==> config.mk <==
export PLATFORM = ihp-sg13g2
export DESIGN_NAME = mem_arbiter_flat
export DESIGN_NICKNAME = d
export VERILOG_FILES = /design/src/rtl/mem_arbiter_if.sv /design/src/rtl/mem_arbiter.sv /design/src/flat_wrapper.sv
export SDC_FILE = /design/constraint.sdc
export NUM_CORES = 1
export LEC_CHECK = 0
export ABC_AREA = 1
export ABC_CLOCK_PERIOD_IN_PS = 4100
export BUFFER_PORTS_ARGS = -buffer_cell sg13g2_buf_2
export CORE_MARGIN = 18
export CORE_UTILIZATION = 53
export DETAILED_ROUTE_END_ITERATION = 6
export PLACE_DENSITY = 0.92
export SLEW_MARGIN = 30
export SYNTH_ARGS = -nofsm -noshare
export SYNTH_HDL_FRONTEND = slang
export SYNTH_SLANG_ARGS = --single-unit
==> constraint.sdc <==
create_clock -name clk -period 4.1 [get_ports clk]
set_input_delay 0.205 -clock clk [delete_from_list [all_inputs] [get_ports clk]]
set_output_delay 0.205 -clock clk [all_outputs]
set_load 0.005 [all_outputs]
==> src/rtl/mem_arbiter_if.sv <==
// -----------------------------------------------------------------------------
// mem_arbiter_if
//   Bundles the core-side and memory-side handshake of mem_arbiter.
//
//   Core side (one lane per port, packed):
//     req_request   - per-port request, held until that port's response
//     req_wren      - per-port write enable (1 = write)
//     req_address   - packed addresses, port i at [i*WIDTH +: WIDTH]
//     req_writedata - packed write data, same packing
//     req_response  - one-cycle completion pulse per port
//     req_readdata  - shared read data, valid while a response bit is high
//   Memory side:
//     mem_request, mem_wren, mem_address, mem_writedata (to memory)
//     mem_readdata, mem_response (from memory)
//   Status:
//     grant_id      - index of the current or last granted port
//     timeout_err   - one-cycle pulse when a transaction is aborted
//
//   Modports: master = the arbiter, slave = cores plus memory.
// -----------------------------------------------------------------------------
interface mem_arbiter_if #(
  parameter int WIDTH     = 32,
  parameter int N_PORTS   = 4,
  parameter int PORT_BITS = 2
) ();

  logic [N_PORTS-1:0]       req_request;
  logic [N_PORTS-1:0]       req_wren;
  logic [N_PORTS*WIDTH-1:0] req_address;
  logic [N_PORTS*WIDTH-1:0] req_writedata;
  logic [N_PORTS-1:0]       req_response;
  logic [WIDTH-1:0]         req_readdata;

  logic                     mem_request;
  logic                     mem_wren;
  logic [WIDTH-1:0]         mem_address;
  logic [WIDTH-1:0]         mem_writedata;
  logic [WIDTH-1:0]         mem_readdata;
  logic                     mem_response;

  logic [PORT_BITS-1:0]     grant_id;
  logic                     timeout_err;

  modport master (
    input  req_request, req_wren, req_address, req_writedata,
    input  mem_readdata, mem_response,
    output req_response, req_readdata,
    output mem_request, mem_wren, mem_address, mem_writedata,
    output grant_id, timeout_err
  );

  modport slave (
    output req_request, req_wren, req_address, req_writedata,
    output mem_readdata, mem_response,
    input  req_response, req_readdata,
    input  mem_request, mem_wren, mem_address, mem_writedata,
    input  grant_id, timeout_err
  );

endinterface : mem_arbiter_if

==> src/rtl/mem_arbiter.sv <==
// -----------------------------------------------------------------------------
// mem_arbiter
//   Shares one memory port between N_PORTS cores. Round-robin arbitration,
//   one outstanding transaction at a time, with a response timeout so a dead
//   memory cannot hang a core.
//
//   Flow per transaction: IDLE (arbitrate, latch) -> BUSY (wait for
//   mem_response or timeout) -> DONE (one-cycle response pulse) -> IDLE.
//
//   Ports:
//     clk   - clock
//     reset - synchronous active-high reset
//     bus   - mem_arbiter_if.master, all handshake/bus signals
// -----------------------------------------------------------------------------
module mem_arbiter #(
  parameter int WIDTH     = 32,
  parameter int N_PORTS   = 4,
  parameter int PORT_BITS = 2,
  parameter int TIMEOUT   = 255
) (
  input  logic           clk,
  input  logic           reset,
  mem_arbiter_if.master  bus
);

  typedef enum logic [1:0] {
    IDLE = 2'd0,
    BUSY = 2'd1,
    DONE = 2'd2
  } state_e;

  localparam int CNT_BITS = (TIMEOUT <= 255) ? 8 : $clog2(TIMEOUT + 1);
  localparam logic [PORT_BITS-1:0] LAST_PORT = PORT_BITS'(N_PORTS - 1);
  // The abort fires on the BUSY cycle whose increment would reach TIMEOUT,
  // so a transaction spends exactly TIMEOUT cycles in BUSY before aborting.
  localparam logic [CNT_BITS-1:0] TIMEOUT_M1 =
    CNT_BITS'((TIMEOUT == 0) ? 0 : TIMEOUT - 1);

  state_e               state_q, state_d;
  logic [PORT_BITS-1:0] last_q, last_d;
  logic [PORT_BITS-1:0] grant_q, grant_d;
  logic [CNT_BITS-1:0]  cnt_q, cnt_d;
  logic                 mem_request_q, mem_request_d;
  logic                 mem_wren_q, mem_wren_d;
  logic [WIDTH-1:0]     mem_address_q, mem_address_d;
  logic [WIDTH-1:0]     mem_writedata_q, mem_writedata_d;
  logic [N_PORTS-1:0]   req_response_q, req_response_d;
  logic [WIDTH-1:0]     req_readdata_q, req_readdata_d;
  logic                 timeout_err_q, timeout_err_d;

  logic                 any_req;
  logic [PORT_BITS-1:0] sel_idx;
  logic [PORT_BITS-1:0] cand;

  // Explicit wrap so non-power-of-2 port counts rotate correctly.
  function automatic logic [PORT_BITS-1:0] wrap_inc(input logic [PORT_BITS-1:0] p);
    return (p == LAST_PORT) ? '0 : p + 1'b1;
  endfunction

  // Round-robin pick: first set request scanning last+1, last+2, ... so the
  // port served most recently is considered last.
  always_comb begin
    any_req = 1'b0;
    sel_idx = '0;
    cand    = last_q;
    for (int i = 0; i < N_PORTS; i++) begin
      cand = wrap_inc(cand);
      if (!any_req && bus.req_request[cand]) begin
        any_req = 1'b1;
        sel_idx = cand;
      end
    end
  end

  // NOTE: every variable gets a default before the case statement; a path
  // that leaves one unassigned would infer a latch.
  always_comb begin
    state_d         = state_q;
    last_d          = last_q;
    grant_d         = grant_q;
    cnt_d           = cnt_q;
    mem_request_d   = mem_request_q;
    mem_wren_d      = mem_wren_q;
    mem_address_d   = mem_address_q;
    mem_writedata_d = mem_writedata_q;
    req_readdata_d  = req_readdata_q;
    req_response_d  = '0;
    timeout_err_d   = 1'b0;

    unique case (state_q)
      IDLE: begin
        // mem_response while idle is deliberately ignored.
        if (any_req) begin
          grant_d         = sel_idx;
          last_d          = sel_idx;
          mem_wren_d      = bus.req_wren[sel_idx];
          mem_address_d   = bus.req_address[sel_idx*WIDTH +: WIDTH];
          mem_writedata_d = bus.req_writedata[sel_idx*WIDTH +: WIDTH];
          mem_request_d   = 1'b1;
          cnt_d           = '0;
          state_d         = BUSY;
        end
      end

      BUSY: begin
        // Response is tested first so it wins over a simultaneous timeout.
        if (bus.mem_response) begin
          req_readdata_d          = bus.mem_readdata;
          req_response_d[grant_q] = 1'b1;
          mem_request_d           = 1'b0;
          cnt_d                   = '0;
          state_d                 = DONE;
        end else if (TIMEOUT != 0 && cnt_q == TIMEOUT_M1) begin
          req_readdata_d          = '0;
          req_response_d[grant_q] = 1'b1;
          timeout_err_d           = 1'b1;
          mem_request_d           = 1'b0;
          cnt_d                   = '0;
          state_d                 = DONE;
        end else begin
          cnt_d = cnt_q + 1'b1;
        end
      end

      // No arbitration here: the finishing port drops its request on this
      // edge, so arbitrating now would re-grant it on a stale request.
      DONE: state_d = IDLE;

      default: state_d = IDLE;
    endcase
  end

  // NOTE: sequential state uses non-blocking assignments so every register
  // samples the pre-edge values, independent of statement order.
  always_ff @(posedge clk) begin
    if (reset) begin
      state_q         <= IDLE;
      last_q          <= LAST_PORT;
      grant_q         <= '0;
      cnt_q           <= '0;
      mem_request_q   <= 1'b0;
      mem_wren_q      <= 1'b0;
      mem_address_q   <= '0;
      mem_writedata_q <= '0;
      req_response_q  <= '0;
      req_readdata_q  <= '0;
      timeout_err_q   <= 1'b0;
    end else begin
      state_q         <= state_d;
      last_q          <= last_d;
      grant_q         <= grant_d;
      cnt_q           <= cnt_d;
      mem_request_q   <= mem_request_d;
      mem_wren_q      <= mem_wren_d;
      mem_address_q   <= mem_address_d;
      mem_writedata_q <= mem_writedata_d;
      req_response_q  <= req_response_d;
      req_readdata_q  <= req_readdata_d;
      timeout_err_q   <= timeout_err_d;
    end
  end

  assign bus.mem_request   = mem_request_q;
  assign bus.mem_wren      = mem_wren_q;
  assign bus.mem_address   = mem_address_q;
  assign bus.mem_writedata = mem_writedata_q;
  assign bus.req_response  = req_response_q;
  assign bus.req_readdata  = req_readdata_q;
  assign bus.grant_id      = grant_q;
  assign bus.timeout_err   = timeout_err_q;

endmodule : mem_arbiter

==> src/flat_wrapper.sv <==
// flat-port wrapper written by rule: the top's interface ports become plain ports
module mem_arbiter_flat 
#(
  parameter int WIDTH     = 32,
  parameter int N_PORTS   = 4,
  parameter int PORT_BITS = 2,
  parameter int TIMEOUT   = 255
)
  (clk, reset, bus_req_request, bus_req_wren, bus_req_address, bus_req_writedata, bus_mem_readdata, bus_mem_response, bus_req_response, bus_req_readdata, bus_mem_request, bus_mem_wren, bus_mem_address, bus_mem_writedata, bus_grant_id, bus_timeout_err);
  mem_arbiter_if #(.WIDTH(WIDTH), .N_PORTS(N_PORTS), .PORT_BITS(PORT_BITS)) bus_i ();
  input  logic clk;
  input  logic reset;
  input wire logic [$bits(bus_i.req_request)-1:0] bus_req_request;
  input wire logic [$bits(bus_i.req_wren)-1:0] bus_req_wren;
  input wire logic [$bits(bus_i.req_address)-1:0] bus_req_address;
  input wire logic [$bits(bus_i.req_writedata)-1:0] bus_req_writedata;
  input wire logic [$bits(bus_i.mem_readdata)-1:0] bus_mem_readdata;
  input wire logic [$bits(bus_i.mem_response)-1:0] bus_mem_response;
  output wire logic [$bits(bus_i.req_response)-1:0] bus_req_response;
  output wire logic [$bits(bus_i.req_readdata)-1:0] bus_req_readdata;
  output wire logic [$bits(bus_i.mem_request)-1:0] bus_mem_request;
  output wire logic [$bits(bus_i.mem_wren)-1:0] bus_mem_wren;
  output wire logic [$bits(bus_i.mem_address)-1:0] bus_mem_address;
  output wire logic [$bits(bus_i.mem_writedata)-1:0] bus_mem_writedata;
  output wire logic [$bits(bus_i.grant_id)-1:0] bus_grant_id;
  output wire logic [$bits(bus_i.timeout_err)-1:0] bus_timeout_err;
  assign bus_i.req_request = bus_req_request;
  assign bus_i.req_wren = bus_req_wren;
  assign bus_i.req_address = bus_req_address;
  assign bus_i.req_writedata = bus_req_writedata;
  assign bus_i.mem_readdata = bus_mem_readdata;
  assign bus_i.mem_response = bus_mem_response;
  assign bus_req_response = bus_i.req_response;
  assign bus_req_readdata = bus_i.req_readdata;
  assign bus_mem_request = bus_i.mem_request;
  assign bus_mem_wren = bus_i.mem_wren;
  assign bus_mem_address = bus_i.mem_address;
  assign bus_mem_writedata = bus_i.mem_writedata;
  assign bus_grant_id = bus_i.grant_id;
  assign bus_timeout_err = bus_i.timeout_err;
  mem_arbiter #(.WIDTH(WIDTH), .N_PORTS(N_PORTS), .PORT_BITS(PORT_BITS), .TIMEOUT(TIMEOUT)) u_core (.clk(clk), .reset(reset), .bus(bus_i));
endmodule
Word-level counts from Yosys, hierarchy flattened. Cells that the tools add are included.

Output and inout port bits: 105. Input port bits: 299. Logic and storage cells: 92. Register bits: 117.

Reductions and logical operators: 17. Shifts and indexed selects: 2. Multiplexer cells: 41. Equal/unequal tests: 8. Bitwise gates (word level): 1. Add/subtract/negate cells: 5. Order comparisons: 7.

Operators with widths (number): $shiftx 128x8->32 (2); $mux 32 (2); $mux 8 (3); $mux 2 (11); $lt 2x3->1 const B (6); $pmux 8 s2 (1); $mux 1 (14); $bmux 1 s2 (5); $add 2x1->2 const B (4); $add 8x1->8 const B (1); $eq 2x2->1 const B (4); $eq 8x8->1 const B (1); $mux 4 (2); $reduce_and 2->1 (4); $logic_and 1x1->1 (4); $pmux 2 s2 (1); $reduce_bool 2->1 (2); $logic_not 1->1 (3); $ne 3x2->1 const B (1); $reduce_and 3->1 (1); $reduce_or 3->1 (1); $demux 1 s2 (1); $eq 2x1->1 const B (1); $ge 2x1->1 const B (1); 5 further kinds (5).

Longest topological paths before layout. Gate-level depths: netlist (run 1).

Depth after elaboration: 16. Mapped depth: 19. Mapped depth without buffers: 14.

Least setup slack after synthesis (run 1). No wires, ideal clock.

Kind: register to register. From: reg u_core.last_q[0]. To: reg u_core.mem_address_q[28], in the netlist u_core.bus.mem_address[28]. Period minus slack after synthesis: 1383 ps. Data required time: 3972 ps. Stages on the path, launching flop included: 17. Path buffers: 5. Arrival time: 1256 ps. Slack: 2717 ps. Setup time: 128 ps. Path through: dfrbpq_1 buf_16 xnor2_1 nand2_2 nand2_2 nand2_1 nand2_1 nand2_2 buf_8 nand2_2 buf_8 buf_16 buf_8 nand2b_1 nand3_1 nor2b_1 nor2_2.

Cells in the longest elaborated chain, start to end: 15. Elaborated cells between the ends (all ways): 36. Those cells by class: 4 x add/sub; 4 x eq/ne; 1 x shift; 20 x mux; 7 x reduce/logical.

Ends and longest elaborated chain: start, declared (RTL line mem_arbiter.sv:40) `logic [PORT_BITS-1:0] last_q, last_d;`; start signal, assigned (RTL line mem_arbiter.sv:150) `last_q <= last_d;`; $add 2x1->2 or $eq 2x2->1 (tied branches) (RTL line mem_arbiter.sv:57) `return (p == LAST_PORT) ? '0 : p + 1'b1;`; $mux 2 (*) (RTL line mem_arbiter.sv:57); branches (longest 13 deep; another with $add 2x1->2); end signal, assigned (RTL line mem_arbiter.sv:155) `mem_address_q <= mem_address_d;`; end, declared (RTL line mem_arbiter.sv:45) `logic [WIDTH-1:0] mem_address_q, mem_address_d;`.

Every way passes the cells marked *. The select of a mux whose other input is x is not followed. A chain may end at the register's enable or synchronous reset.

Worst setup path in the final report (run 1).
From: reg u_core.last_q[0]. To: reg u_core.mem_writedata_q[4], in the netlist u_core.bus.mem_writedata[4].

Cells in the longest elaborated chain, start to end: 15. Elaborated cells between the ends (all ways): 36. Those cells by class: 4 x add/sub; 4 x eq/ne; 1 x shift; 20 x mux; 7 x reduce/logical.

Ends and longest elaborated chain: $add 2x1->2 or $eq 2x2->1 (tied branches) (RTL line mem_arbiter.sv:57); $mux 2 (*) (RTL line mem_arbiter.sv:57); branches (longest 13 deep; another with $add 2x1->2); end signal, assigned (RTL line mem_arbiter.sv:156) `mem_writedata_q <= mem_writedata_d;`; end, declared (RTL line mem_arbiter.sv:46) `logic [WIDTH-1:0] mem_writedata_q, mem_writedata_d;`.

Marks and branches as above.

==> results of run 1 <==
layout by cell type, fill, tap and decap left out, types with 24 or more instances in the layout:
cell	count
buf_2	403
nand2_1	240
nand3_1	201
dfrbpq_1	117
tiehi	117
buf_1	111
inv_1	95
nand2b_1	80
o21ai_1	69
nor2b_1	47
nor2_1	38
buf_8	33
nand3b_1	31
a21oi_1	24
layer usage:
metal   vias to the layer above  GRT usage  part of all wire
Metal4                        2     0.0138             0.073
Metal1                     4681          -                 -
Metal5                        -          0           0.00022
Metal3                      428      0.201              0.39
Metal2                     4184      0.387              0.53
logic make-up after synthesis:
kind of cell,Yosys count
simple gates,688
buf+inv,167
flops,117
compound gates,94
xor+xnor,3
other cells,1
worst max path at each step:
stage | endpoint | from | slack [ns]
final | u_core.bus.mem_writedata[4]$_SDFFE_PP0P_ | u_core.last_q[0]$_SDFFE_PP1P_ | 1.43
after detailed placement | u_core.bus.mem_writedata[4]$_SDFFE_PP0P_ | u_core.last_q[0]$_SDFFE_PP1P_ | 1.57
after floorplan | u_core.bus.mem_address[28]$_SDFFE_PP0P_ | u_core.last_q[0]$_SDFFE_PP1P_ | 2.72
after CTS | u_core.bus.mem_writedata[4]$_SDFFE_PP0P_ | u_core.last_q[0]$_SDFFE_PP1P_ | 1.52
after global routing | u_core.bus.mem_writedata[4]$_SDFFE_PP0P_ | u_core.last_q[0]$_SDFFE_PP1P_ | 1.23
after global placement | u_core.bus.mem_writedata[4]$_SDFFE_PP0P_ | u_core.last_q[0]$_SDFFE_PP1P_ | 1.64
per-stage QoR:
| step | worst slack, ns | total power (uW) | hold slack (ns) |
|---|---|---|---|
| finish | 1.43 | 7040 | 0.0222 |
| floorplan | 2.72 | 4780 | 0.266 |
| global route | 1.23 | 7510 | 0.00173 |
| detailed placement | 1.57 | 5310 | 0.280 |
| CTS | 1.52 | 6980 | 0.00693 |
| global placement | 1.64 | 5210 | 0.277 |
critical path, delay by kind of cell (launching register included):
kind | cells | cell delay, ns
compound gates | 1 | 0.08
buf+inv | 8 | 1.42
flops | 1 | 0.22
simple gates | 10 | 0.82
power breakdown:
group          switching, uW  internal [uW]  total (uW)
Clock                    482           1160        1640
Combinational           2050           1290        3330
Sequential               105           1960        2060
area by class of cell:
class                   count  area share
tie cells                 117      0.0418
clock buffers              49      0.0741
clock inverters            11     0.00295
multi-input cells         785       0.337
inverters                  88      0.0245
flip-flops and latches    117       0.282
repair buffers            536       0.237
registers in the layout (all words and copies together), names as in the netlist:
signal and count:
u_core.cnt_q 8, u_core.bus.timeout_err 1, u_core.bus.req_readdata 32, u_core.bus.mem_address 32, u_core.bus.mem_writedata 32, u_core.bus.mem_wren 1
u_core.last_q 2, u_core.bus.grant_id 2, u_core.bus.req_response 4, u_core.bus.mem_request 1, u_core.state_q 2
==> results.tsv, run 1 <==
stage	metric	value	unit
synthesis	synth_area_leaders	dfrbpq_1 41%, nand3_1 13%, nand2_1 12%	
sta	fmax	375	MHz
run_status	violations	fanout limit	
critical_path	cp-start-kind	flop	
sta	worst_clock_skew	0.0148	ns
critical_path	regToRegSetupSlack	1.43	ns
detailed_routing	num_vias	9295	
clock_tree	cts_made_buffers	49	
sta	slew_headroom	0.848	
detailed_routing	drc	0	
grt	grt_pass1_wl	64800	microns
critical_path	max_stage_delay	0.23	ns
detailed_routing	wl_metal2	23900	microns
die	io_pins	404	
synthesis	ys_ff_latch	117	
critical_path	r2r-end	u_core.bus.mem_writedata[4]$_SDFFE_PP0P_	
clock_tree	htree_levels	5	
sta	setup_viol	0	
synthesis	syn-instance-count	1070	
grt	overflow	0	
clock_tree	cts_resized	0	
run_status	status	finished with violations	
cells_and_area	fin_area	0.0203	sq mm
job	cap_violations	0	
die	rows	42	
synthesis	yosys.area.top_type	dfrbpq_1	
placed_design	post-place-cells	1621	
detailed_routing	wirelength	44600	microns
die	die_x	199	microns
synthesis	synthTopCellsByCount	240 x nand2_1, 201 x nand3_1, 117 x dfrbpq_1, 84 x inv_1, 80 x nand2b_1	
synthesis	synth-main-ff-cell	dfrbpq_1	
grt	antenna_found_initial	0	
detailed_routing	ant_nets	0	
synthesis	ys_seq_area_frac	0.405	
synthesis	synth_top_cell_area_share	0.405	
die	start_util	0.547	
clock_tree	clk_pin_slew	0.02	ns
clock_tree	root_buffer	buf_8	
placed_design	placedInstanceArea	0.0184	sq mm
cells_and_area	seq_area	0.00573	sq mm
critical_path	r2r-start	u_core.last_q[0]$_SDFFE_PP1P_	
synthesis	synthMuxAreaShare	0	
detailed_routing	wl_metal3	17500	microns
synthesis	synth-compound-area-share	0.0607	
grt	grt_usage	0.145	
synthesis	synth_comb_area_leader	simple AND/OR/NAND/NOR gates	
min_path	hold_path_class	in -> reg	
critical_path	critPathRequiredTime	4.33	ns
synthesis	synth_xor_area_frac	0.00308	
critical_path	slowest_stage	buf_1	
die	die_h	199	microns
cells_and_area	drive_above_1_share	0.288	
sta	post-route-min-period	2.67	ns
pwr	vdd_ir_drop_max	6270	uV
detailed_routing	routed-wl-metal4	3280	microns
sta	hold_violations	0	
cells_and_area	utilization	0.786	
sta	setup_tns	0	ns
clock_tree	tritoncts	built	
synthesis	synth_area	0.0141	sq mm
grt	grt_max_degree	17	
sta	worstMarginPinSlew	0.382	ns
detailed_routing	post_drt_via_cell_ratio	5.46	
clock_tree	cts_setup_buffers	0	
critical_path	path_max_fanout	8	
synthesis	ys_types	27	
synthesis	avgSynthCellArea	13.2	sq um
critical_path	reg2reg_depth	19	
min_path	holdPathStages	3	
clock_tree	clock-sinks	117	
clock_tree	cts_hold_buffers	21	
critical_path	endpoint_kind	flop	
cells_and_area	area_growth	43.6	%
cells_and_area	fillers	1167	
clock_tree	clk_latency	0.37	ns
detailed_routing	drt_iter0_markers	846	
detailed_routing	dr.pass1.iters	4	
placed_design	gp_congestion	0.622	
critical_path	arrival	2.90	ns
cells_and_area	multi_input_area	0.00684	sq mm
grt	grt_pass1_vias	9156	
clock_tree	cts_buffer_depth	3	
cells_and_area	fin_nets	1993	
pwr	leakagePower	0.496	uW
cells_and_area	finalNonFillerCells	1703	
die	dieArea	0.0397	sq mm
critical_path	worst_path_most_repeated_cell	buf_1	
cells_and_area	diodes	0	
min_path	min-delay-start	bus_mem_readdata[27]	
pwr	power_density	347	mW/mm^2
sta	rsz0062_at_grt	no	
min_path	hold_path_end	u_core.bus.req_readdata[27]$_SDFFE_PP0P_	
die	coreArea	0.0258	sq mm
sta	period_share	0.651	
placed_design	dp_hpwl	34500	microns
die	taps	0	
synthesis	synthSimpleGateAreaFrac	0.420	
placed_design	portBuffers	403	
critical_path	path_class	reg -> reg	
sta	drv_fanout	1	
critical_path	worstPathCellList	buf_1 > nor2_2 > inv_1 > nand2_1 > nand2_1 > nand2_1 > nand2_1 > nand2_1 > nand2_2 > buf_1 > buf_1 > buf_1 > buf_1 > buf_1 > buf_1 > nand3_1 > nand3_1 > nand2_1 > a21oi_1	
sta	finalMaxSlewViolations	0	
detailed_routing	wl_per_cell	26.2	microns
synthesis	ys_warn_count	1	
synthesis	synth_most_common_cell	nand2_1	
(Power assumes the default switching activity.)
==> inputs of run 2 (changes only) <==
Settings changed: ABC_CLOCK_PERIOD_IN_PS 4100 to 2700, CORE_UTILIZATION 53 to 50, PLACE_DENSITY 0.92 to 0.88.
Clock period 4.1 ns to 2.7 ns, I/O delays scaled along.
==> run 2 against run 1 <==
The run still ends with fanout limit unresolved. Setup slack got worse by 0.96 ns. Sequential power rose by 52%. Highest routed layer unchanged. Fmax rose by 19%. Total power rose by 52%. Non-clock buffer count grew 8. Combinational power rose by 51%. Clock skew rose by 0.0024 ns. Via count is 0.49% lower. Hold slack gained 0.0038 ns. Clock power grew 52%. Critical path type unchanged.
==> results.tsv, run 2 (synthesis gave the netlist of run 1 again) <==
stage	metric	value	unit	change
run_status	status	finished with violations		
run_status	violations	fanout limit		
sta	hold-worst-slack	0.0260	ns	+0.00379 ns
sta	setup_tns	0	ns	unchanged
sta	period_share	0.827		+0.176
sta	worstMarginPinSlew	0.403	ns	+0.0212 ns
critical_path	arrival	2.47	ns	-0.43 ns
placed_design	placedInstanceArea	0.0184	sq mm	-0.14%
cells_and_area	finalNonFillerCells	1711		+0.47%
detailed_routing	wirelength	44000	microns	-1.3%
die	taps	0		unchanged
detailed_routing	num_vias	9249		-0.49%
pwr	leakagePower	0.614	uW	+24%
placed_design	gp_congestion	0.646		+3.9%
grt	grt_pass1_wl	65000	microns	+0.31%
critical_path	slowest_stage	dfrbpq_1		
detailed_routing	drt_iter0_markers	590		-30%
sta	setup_viol	0		unchanged
critical_path	cp-start-kind	flop		
grt	antenna_found_initial	0		unchanged
die	rows	44		+4.8%
detailed_routing	wl_per_cell	25.7	microns	-1.8%
clock_tree	clk_latency	0.37	ns	about the same
detailed_routing	routed-wl-metal4	3340	microns	+2.1%
die	die_h	204	microns	+2.4%
die	dieArea	0.0417	sq mm	+4.9%
pwr	power_density	522	mW/mm^2	+50%
cells_and_area	final_cell_mix	405 x buf_2, 240 x nand2_1, 201 x nand3_1, 117 x dfrbpq_1, 117 x tiehi		
grt	grt_pass1_vias	9259		+1.1%
clock_tree	cts_buffer_depth	3		unchanged
detailed_routing	drc	0		unchanged
grt	overflow	0		unchanged
placed_design	dp_hpwl	34100	microns	-1.2%
clock_tree	tritoncts	built		
cells_and_area	fillers	1338		+15%
sta	worst_clock_skew	0.0171	ns	+0.00235 ns
clock_tree	htree_levels	5		unchanged
sta	slew_headroom	0.839		-0.00846
placed_design	post-place-cells	1617		-0.25%
sta	finalMaxSlewViolations	0		unchanged
critical_path	endpoint_kind	flop		
grt	grt_usage	0.137		-0.00780
sta	drv_fanout	1		unchanged
critical_path	critPathRequiredTime	2.93	ns	-1.40 ns
grt	grt_max_degree	17		unchanged
detailed_routing	dr.pass1.iters	5		+1
clock_tree	cts_setup_buffers	0		unchanged
die	io_pins	404		unchanged
cells_and_area	fin_area	0.0205	sq mm	+0.84%
cells_and_area	diodes	0		unchanged
pwr	vdd_ir_drop_max	9930	uV	+58%
critical_path	path_max_fanout	8		unchanged
job	cap_violations	0		unchanged
critical_path	worst-path-buf-inv	6		-2
die	coreArea	0.0279	sq mm	+7.9%
detailed_routing	ant_nets	0		unchanged
cells_and_area	area_growth	44.8	%	
detailed_routing	wl_metal2	23400	microns	-2.0%
critical_path	path_class	reg -> reg		
cells_and_area	drive_above_1_share	0.288		about the same
clock_tree	clock-sinks	117		unchanged
sta	rsz0062_at_grt	no		
sta	post-route-min-period	2.23	ns	-0.435 ns
sta	hold_violations	0		unchanged
cells_and_area	final_common_cell	buf_2		
sta	fmax	448	MHz	+19%
clock_tree	clk_pin_slew	0.03	ns	about the same
die	die_x	204	microns	+2.4%
die	start_util	0.507		-0.0398
critical_path	max_stage_delay	0.25	ns	+0.02 ns
critical_path	cp_top_family	buffers and inverters		
detailed_routing	post_drt_via_cell_ratio	5.41		-0.96%
detailed_routing	wl_metal3	17300	microns	-0.98%
clock_tree	root_buffer	buf_8		
placed_design	portBuffers	403		unchanged
critical_path	worstPathCellList	buf_1 > inv_2 > nor2_1 > nor2_2 > nand2_1 > nand2_1 > nand2_1 > nand2_1 > nand2_2 > buf_1 > buf_1 > buf_1 > buf_1 > nand3b_1 > nand3_1 > nor2b_1 > nor2_1		
min_path	hold_path_class	in -> reg		
clock_tree	cts_made_buffers	49		unchanged
critical_path	worst_path_most_repeated_cell	buf_1		
cells_and_area	fin_nets	2001		+0.40%
run 2: changes by cell type in the layout (fill, tap and decap cells not counted), sizes merged:
cell,delta
dlygate4sd3,+12
buf,-4
run 2: per-layer routing:
layer | up-vias | share of wire | global-route usage
Metal2 | 4170 | 0.53 | 0.357
Metal1 | 4698 | - | -
Metal4 | 3 | 0.076 | 0.0216
Metal3 | 378 | 0.39 | 0.191
Metal5 | - | 0.00020 | 0
run 2: worst paths after layout:
path / end / start / slack (ns) / depth (start not counted)
worst min-delay path: u_core.bus.mem_writedata[12]$_SDFFE_PP0P_ / bus_req_writedata[108] / 0.03 / 4
worst max register to register: u_core.bus.mem_writedata[28]$_SDFFE_PP0P_ / u_core.last_q[0]$_SDFFE_PP1P_ / 0.47 / 17
worst max-delay path: u_core.bus.mem_writedata[28]$_SDFFE_PP0P_ / u_core.last_q[0]$_SDFFE_PP1P_ / 0.47 / 17
worst min register to register: u_core.bus.req_readdata[13]$_SDFFE_PP0P_ / u_core.bus.req_readdata[13]$_SDFFE_PP0P_ / 0.29 / 2
run 2: tightest hold or removal path: cells and delay by family:
| family | cells | cell delay (ns) |
|---|---|---|
| and+or+nand+nor | 3 | 0.17 |
| buffers and inverters | 1 | 0.06 |
run 2: area by class of cell:
type                       instances  area (sq um)  share of cell area
multi-input combinational        785          6840               0.334
sequential                       117          5730               0.280
timing repair buffer             544          4990               0.244
clock buffer                      49          1500              0.0735
tie                              117           849              0.0415
inverter                          88           497              0.0243
clock inverter                    11          59.9             0.00293
run 2: metrics by stage:
stage / power, uW / setup slack (ns) / util
floorplan: 7260 / 1.32 / -
global placement: 7900 / 0.620 / 0.659
global route: 11400 / 0.233 / 0.735
CTS: 10600 / 0.518 / 0.734
detailed placement: 8050 / 0.507 / 0.659
finish: 10700 / 0.467 / 0.735
run 2: where the power goes:
part	total, uW	switching, uW	internal (uW)
Combinational	5040	3090	1960
Sequential	3140	168	2970
Clock	2500	732	1770
Total	10700	3990	6690
run 2: what timing repair did:
action,CTS,global route
resized for setup,0,0
hold buffers,33,1
endpoints found under the hold margin,33,1
==> inputs of run 3 (changes only) <==
Settings changed: ABC_AREA 1 to 0, ABC_CLOCK_PERIOD_IN_PS 2700 to 2100, CORE_UTILIZATION 50 to 47, PLACE_DENSITY 0.88 to 0.86.
Clock period 2.7 ns to 2.1 ns, I/O delays scaled along.
==> run 3 against run 2 <==
The run still ends with fanout limit unresolved. Routed wire length up 2.0%. Area after synthesis down 14%. Non-clock buffer count up 53. Register-to-register slack worse by 0.38 ns. First-iteration DRC count up 16%. Sequential share of layout area up 1.3 points. Total power down 24%. Clock-buffer cell count unchanged. Cell count down 19%. Sequential cell count unchanged. Critical path type unchanged. Largest power group is now sequential cells. Highest routed layer unchanged.
==> results.tsv, run 3 <==
stage	metric	value	unit	change
sta	period_share	0.960		+0.133
sta	worst_clock_skew	0.00853	ns	-0.00862 ns
critical_path	r2r-start	u_core.last_q[1]$_SDFFE_PP1P_		
synthesis	synth_area_leaders	dfrbpq_1 47%, mux2_1 10%, o21ai_1 7.7%		
detailed_routing	drt_iter0_markers	687		+16%
die	die_h	196	microns	-3.8%
sta	fmax	496	MHz	+11%
synthesis	synthTopCellsByCount	117 x dfrbpq_1, 103 x o21ai_1, 81 x a22oi_1, 68 x mux2_1, 41 x inv_1		
sta	rsz0062_at_grt	yes		
grt	grt_usage	0.150		+0.0128
clock_tree	cts_made_buffers	49		unchanged
sta	hold-worst-slack	0.00965	ns	-0.0164 ns
synthesis	synth_most_common_cell	dfrbpq_1		
sta	setup_viol	0		unchanged
detailed_routing	wl_per_cell	32.4	microns	+26%
synthesis	syn-instance-count	670		-37%
pwr	vdd_ir_drop_max	6840	uV	-31%
clock_tree	root_buffer	buf_8		
detailed_routing	dr.pass1.iters	5		unchanged
die	dieArea	0.0386	sq mm	-7.4%
placed_design	portBuffers	403		unchanged
die	taps	0		unchanged
clock_tree	htree_levels	5		unchanged
min_path	min-delay-start	bus_req_writedata[48]		
pwr	power_density	415	mW/mm^2	-20%
cells_and_area	finalNonFillerCells	1386		-19%
clock_tree	clock-sinks	117		unchanged
cells_and_area	fin_nets	1676		-16%
die	start_util	0.477		-0.0304
placed_design	post-place-cells	1213		-25%
grt	grt_max_degree	17		unchanged
critical_path	reg2reg_depth	12		-5
detailed_routing	wirelength	44900	microns	+2.0%
cells_and_area	drive_above_1_share	0.351		+0.0638
clock_tree	clk_latency	0.37	ns	about the same
detailed_routing	post_drt_via_cell_ratio	5.91		+9.3%
critical_path	path_class	reg -> reg		
critical_path	worst_path_most_repeated_cell	buf_2		
synthesis	synth-main-ff-cell	dfrbpq_1		
clock_tree	clk_pin_slew	0.03	ns	about the same
synthesis	ys_warn_count	1		unchanged
placed_design	gp_congestion	0.655		+1.5%
cells_and_area	area_growth	61.6	%	
clock_tree	cts_buffer_depth	3		unchanged
critical_path	worst-path-buf-inv	6		unchanged
detailed_routing	ant_nets	0		unchanged
critical_path	critPathLaunch	u_core.last_q[1]$_SDFFE_PP1P_		
sta	hold_violations	0		unchanged
sta	finalMaxSlewViolations	0		unchanged
synthesis	ys_ff_latch	117		unchanged
sta	worst_slack	0.0843	ns	-0.382 ns
cells_and_area	final_cell_mix	419 x buf_2, 117 x dfrbpq_1, 117 x tiehi, 112 x dlygate4sd3_1, 103 x o21ai_1		
cells_and_area	diodes	0		unchanged
critical_path	path_max_fanout	8		unchanged
synthesis	avgSynthCellArea	18.1	sq um	+37%
critical_path	slowest_stage	dlygate4sd3_1		
detailed_routing	drc	0		unchanged
critical_path	endpoint_kind	flop		
die	rows	42		-4.5%
synthesis	ys_types	33		+22%
grt	grt_pass1_wl	64300	microns	-1.1%
critical_path	crit_cells	12		-5
min_path	hold_path_class	in -> reg		
grt	grt_pass1_vias	8143		-12%
sta	post-route-min-period	2.02	ns	-0.218 ns
critical_path	cp_top_family	buffers and inverters		
pwr	power	8120	uW	-24%
sta	worstMarginPinSlew	0.313	ns	-0.0899 ns
critical_path	critPathRequiredTime	2.34	ns	-0.59 ns
critical_path	worstPathCellList	nand2b_1 > a21o_1 > a221oi_1 > buf_2 > buf_2 > buf_4 > buf_2 > buf_4 > nand2b_1 > o21ai_1 > a221oi_1 > dlygate4sd3_1		
critical_path	arrival	2.26	ns	-0.21 ns
synthesis	ys_seq_area_frac	0.474		+0.0682
synthesis	yosys.area.top_type	dfrbpq_1		
min_path	holdPathStages	4		unchanged
placed_design	dp_slack	0.361	ns	-0.146 ns
run_status	violations	fanout limit		
die	io_pins	404		unchanged
die	coreArea	0.0254	sq mm	-8.9%
cells_and_area	final_common_cell	buf_2		
run_status	status	finished with violations		
detailed_routing	num_vias	8188		-11%
synthesis	synth_area	0.0121	sq mm	-14%
critical_path	cp-start-kind	flop		
clock_tree	tritoncts	built		
sta	drv_fanout	1		unchanged
sta	slew_headroom	0.875		+0.0359
die	die_x	196	microns	-3.8%
grt	overflow	0		unchanged
synthesis	synth_top_cell_area_share	0.474		+0.0682
pwr	leakagePower	0.568	uW	-7.4%
placed_design	dp_hpwl	29600	microns	-13%
job	cap_violations	0		unchanged
grt	antenna_found_initial	0		unchanged
critical_path	max_stage_delay	0.41	ns	+0.16 ns
run 3: changes by cell type in the layout (fill, tap and decap cells not counted), moves of 16 or more:
cell           previous run  this run
nand2_1                 240        25
nand3_1                 201         3
a22oi_1                   0        81
dlygate4sd3_1            34       112
mux2_1                    0        68
inv_1                    95        52
nand2b_1                 80        37
buf_1                   105        63
o21ai_1                  69       103
nand3b_1                 31         0
nor2_1                   38        12
nor2_2                   20         0
a221oi_1                  1        17
run 3: layout make-up:
class | count | area [sq um]
clock buffer | 49 | 1500
timing repair buffer | 597 | 6130
fill | 967 | 5820
inverter | 41 | 223
sequential | 117 | 5730
multi-input combinational | 454 | 5060
tie | 117 | 849
clock inverter | 11 | 59.9
run 3: cells by family after synthesis:
group | Yosys count | share of synthesized area
AOI/OAI and AO/OA | 246 | 0.210
xor gates and xnor gates | 5 | 0.00600
buffers and inverters | 98 | 0.108
DFF | 117 | 0.474
muxes | 68 | 0.102
other | 1 | 0.000600
and+or+nand+nor | 135 | 0.0998
run 3: through the flow:
stage                     area (sq um)  utilization  TNS (ns)
after floorplan                  12900            -         0
after global placement           16100        0.635         0
after detailed placement         16100        0.635         0
after CTS                        19500        0.769         0
after global routing             19600        0.771  -0.00909
final                            19600        0.771         0
run 3: what timing repair did:
| item | CTS | global route |
|---|---|---|
| setup buffers | 0 | 1 |
| gates resized for setup | 0 | 16 |
| hold buffers | 112 | 0 |
| endpoints found under the setup margin | 0 | 22 |
| endpoints found under the hold margin | 78 | 0 |
run 3: routing by layer:
layer	track usage	vias up	routed length (microns)
Metal5	0	-	1
Metal4	0.0225	2	4430
Metal3	0.209	525	17900
Metal2	0.392	3839	22600
Metal1	-	3822	-
run 3: worst paths after layout:
kind	endpoint	slack [ns]
max	u_core.bus.mem_writedata[8]$_SDFFE_PP0P_	0.08
min	u_core.bus.mem_writedata[16]$_SDFFE_PP0P_	0.01
max reg2reg	u_core.bus.mem_writedata[8]$_SDFFE_PP0P_	0.08
min reg2reg	u_core.bus.mem_writedata[25]$_SDFFE_PP0P_	0.29
run 3: report_power, final:
| part | switching [uW] | internal [uW] |
|---|---|---|
| combinational | 702 | 756 |
| clock | 950 | 2270 |
| sequential | 103 | 3340 |
run 3: worst register-to-register path: cells and delay by family (launching register included):
kind / cells / stage delay, ns
buffers and inverters: 6 / 1.04
AO/OA/AOI/OAI: 4 / 0.47
flip-flops: 1 / 0.20
AND/OR/NAND/NOR: 2 / 0.19
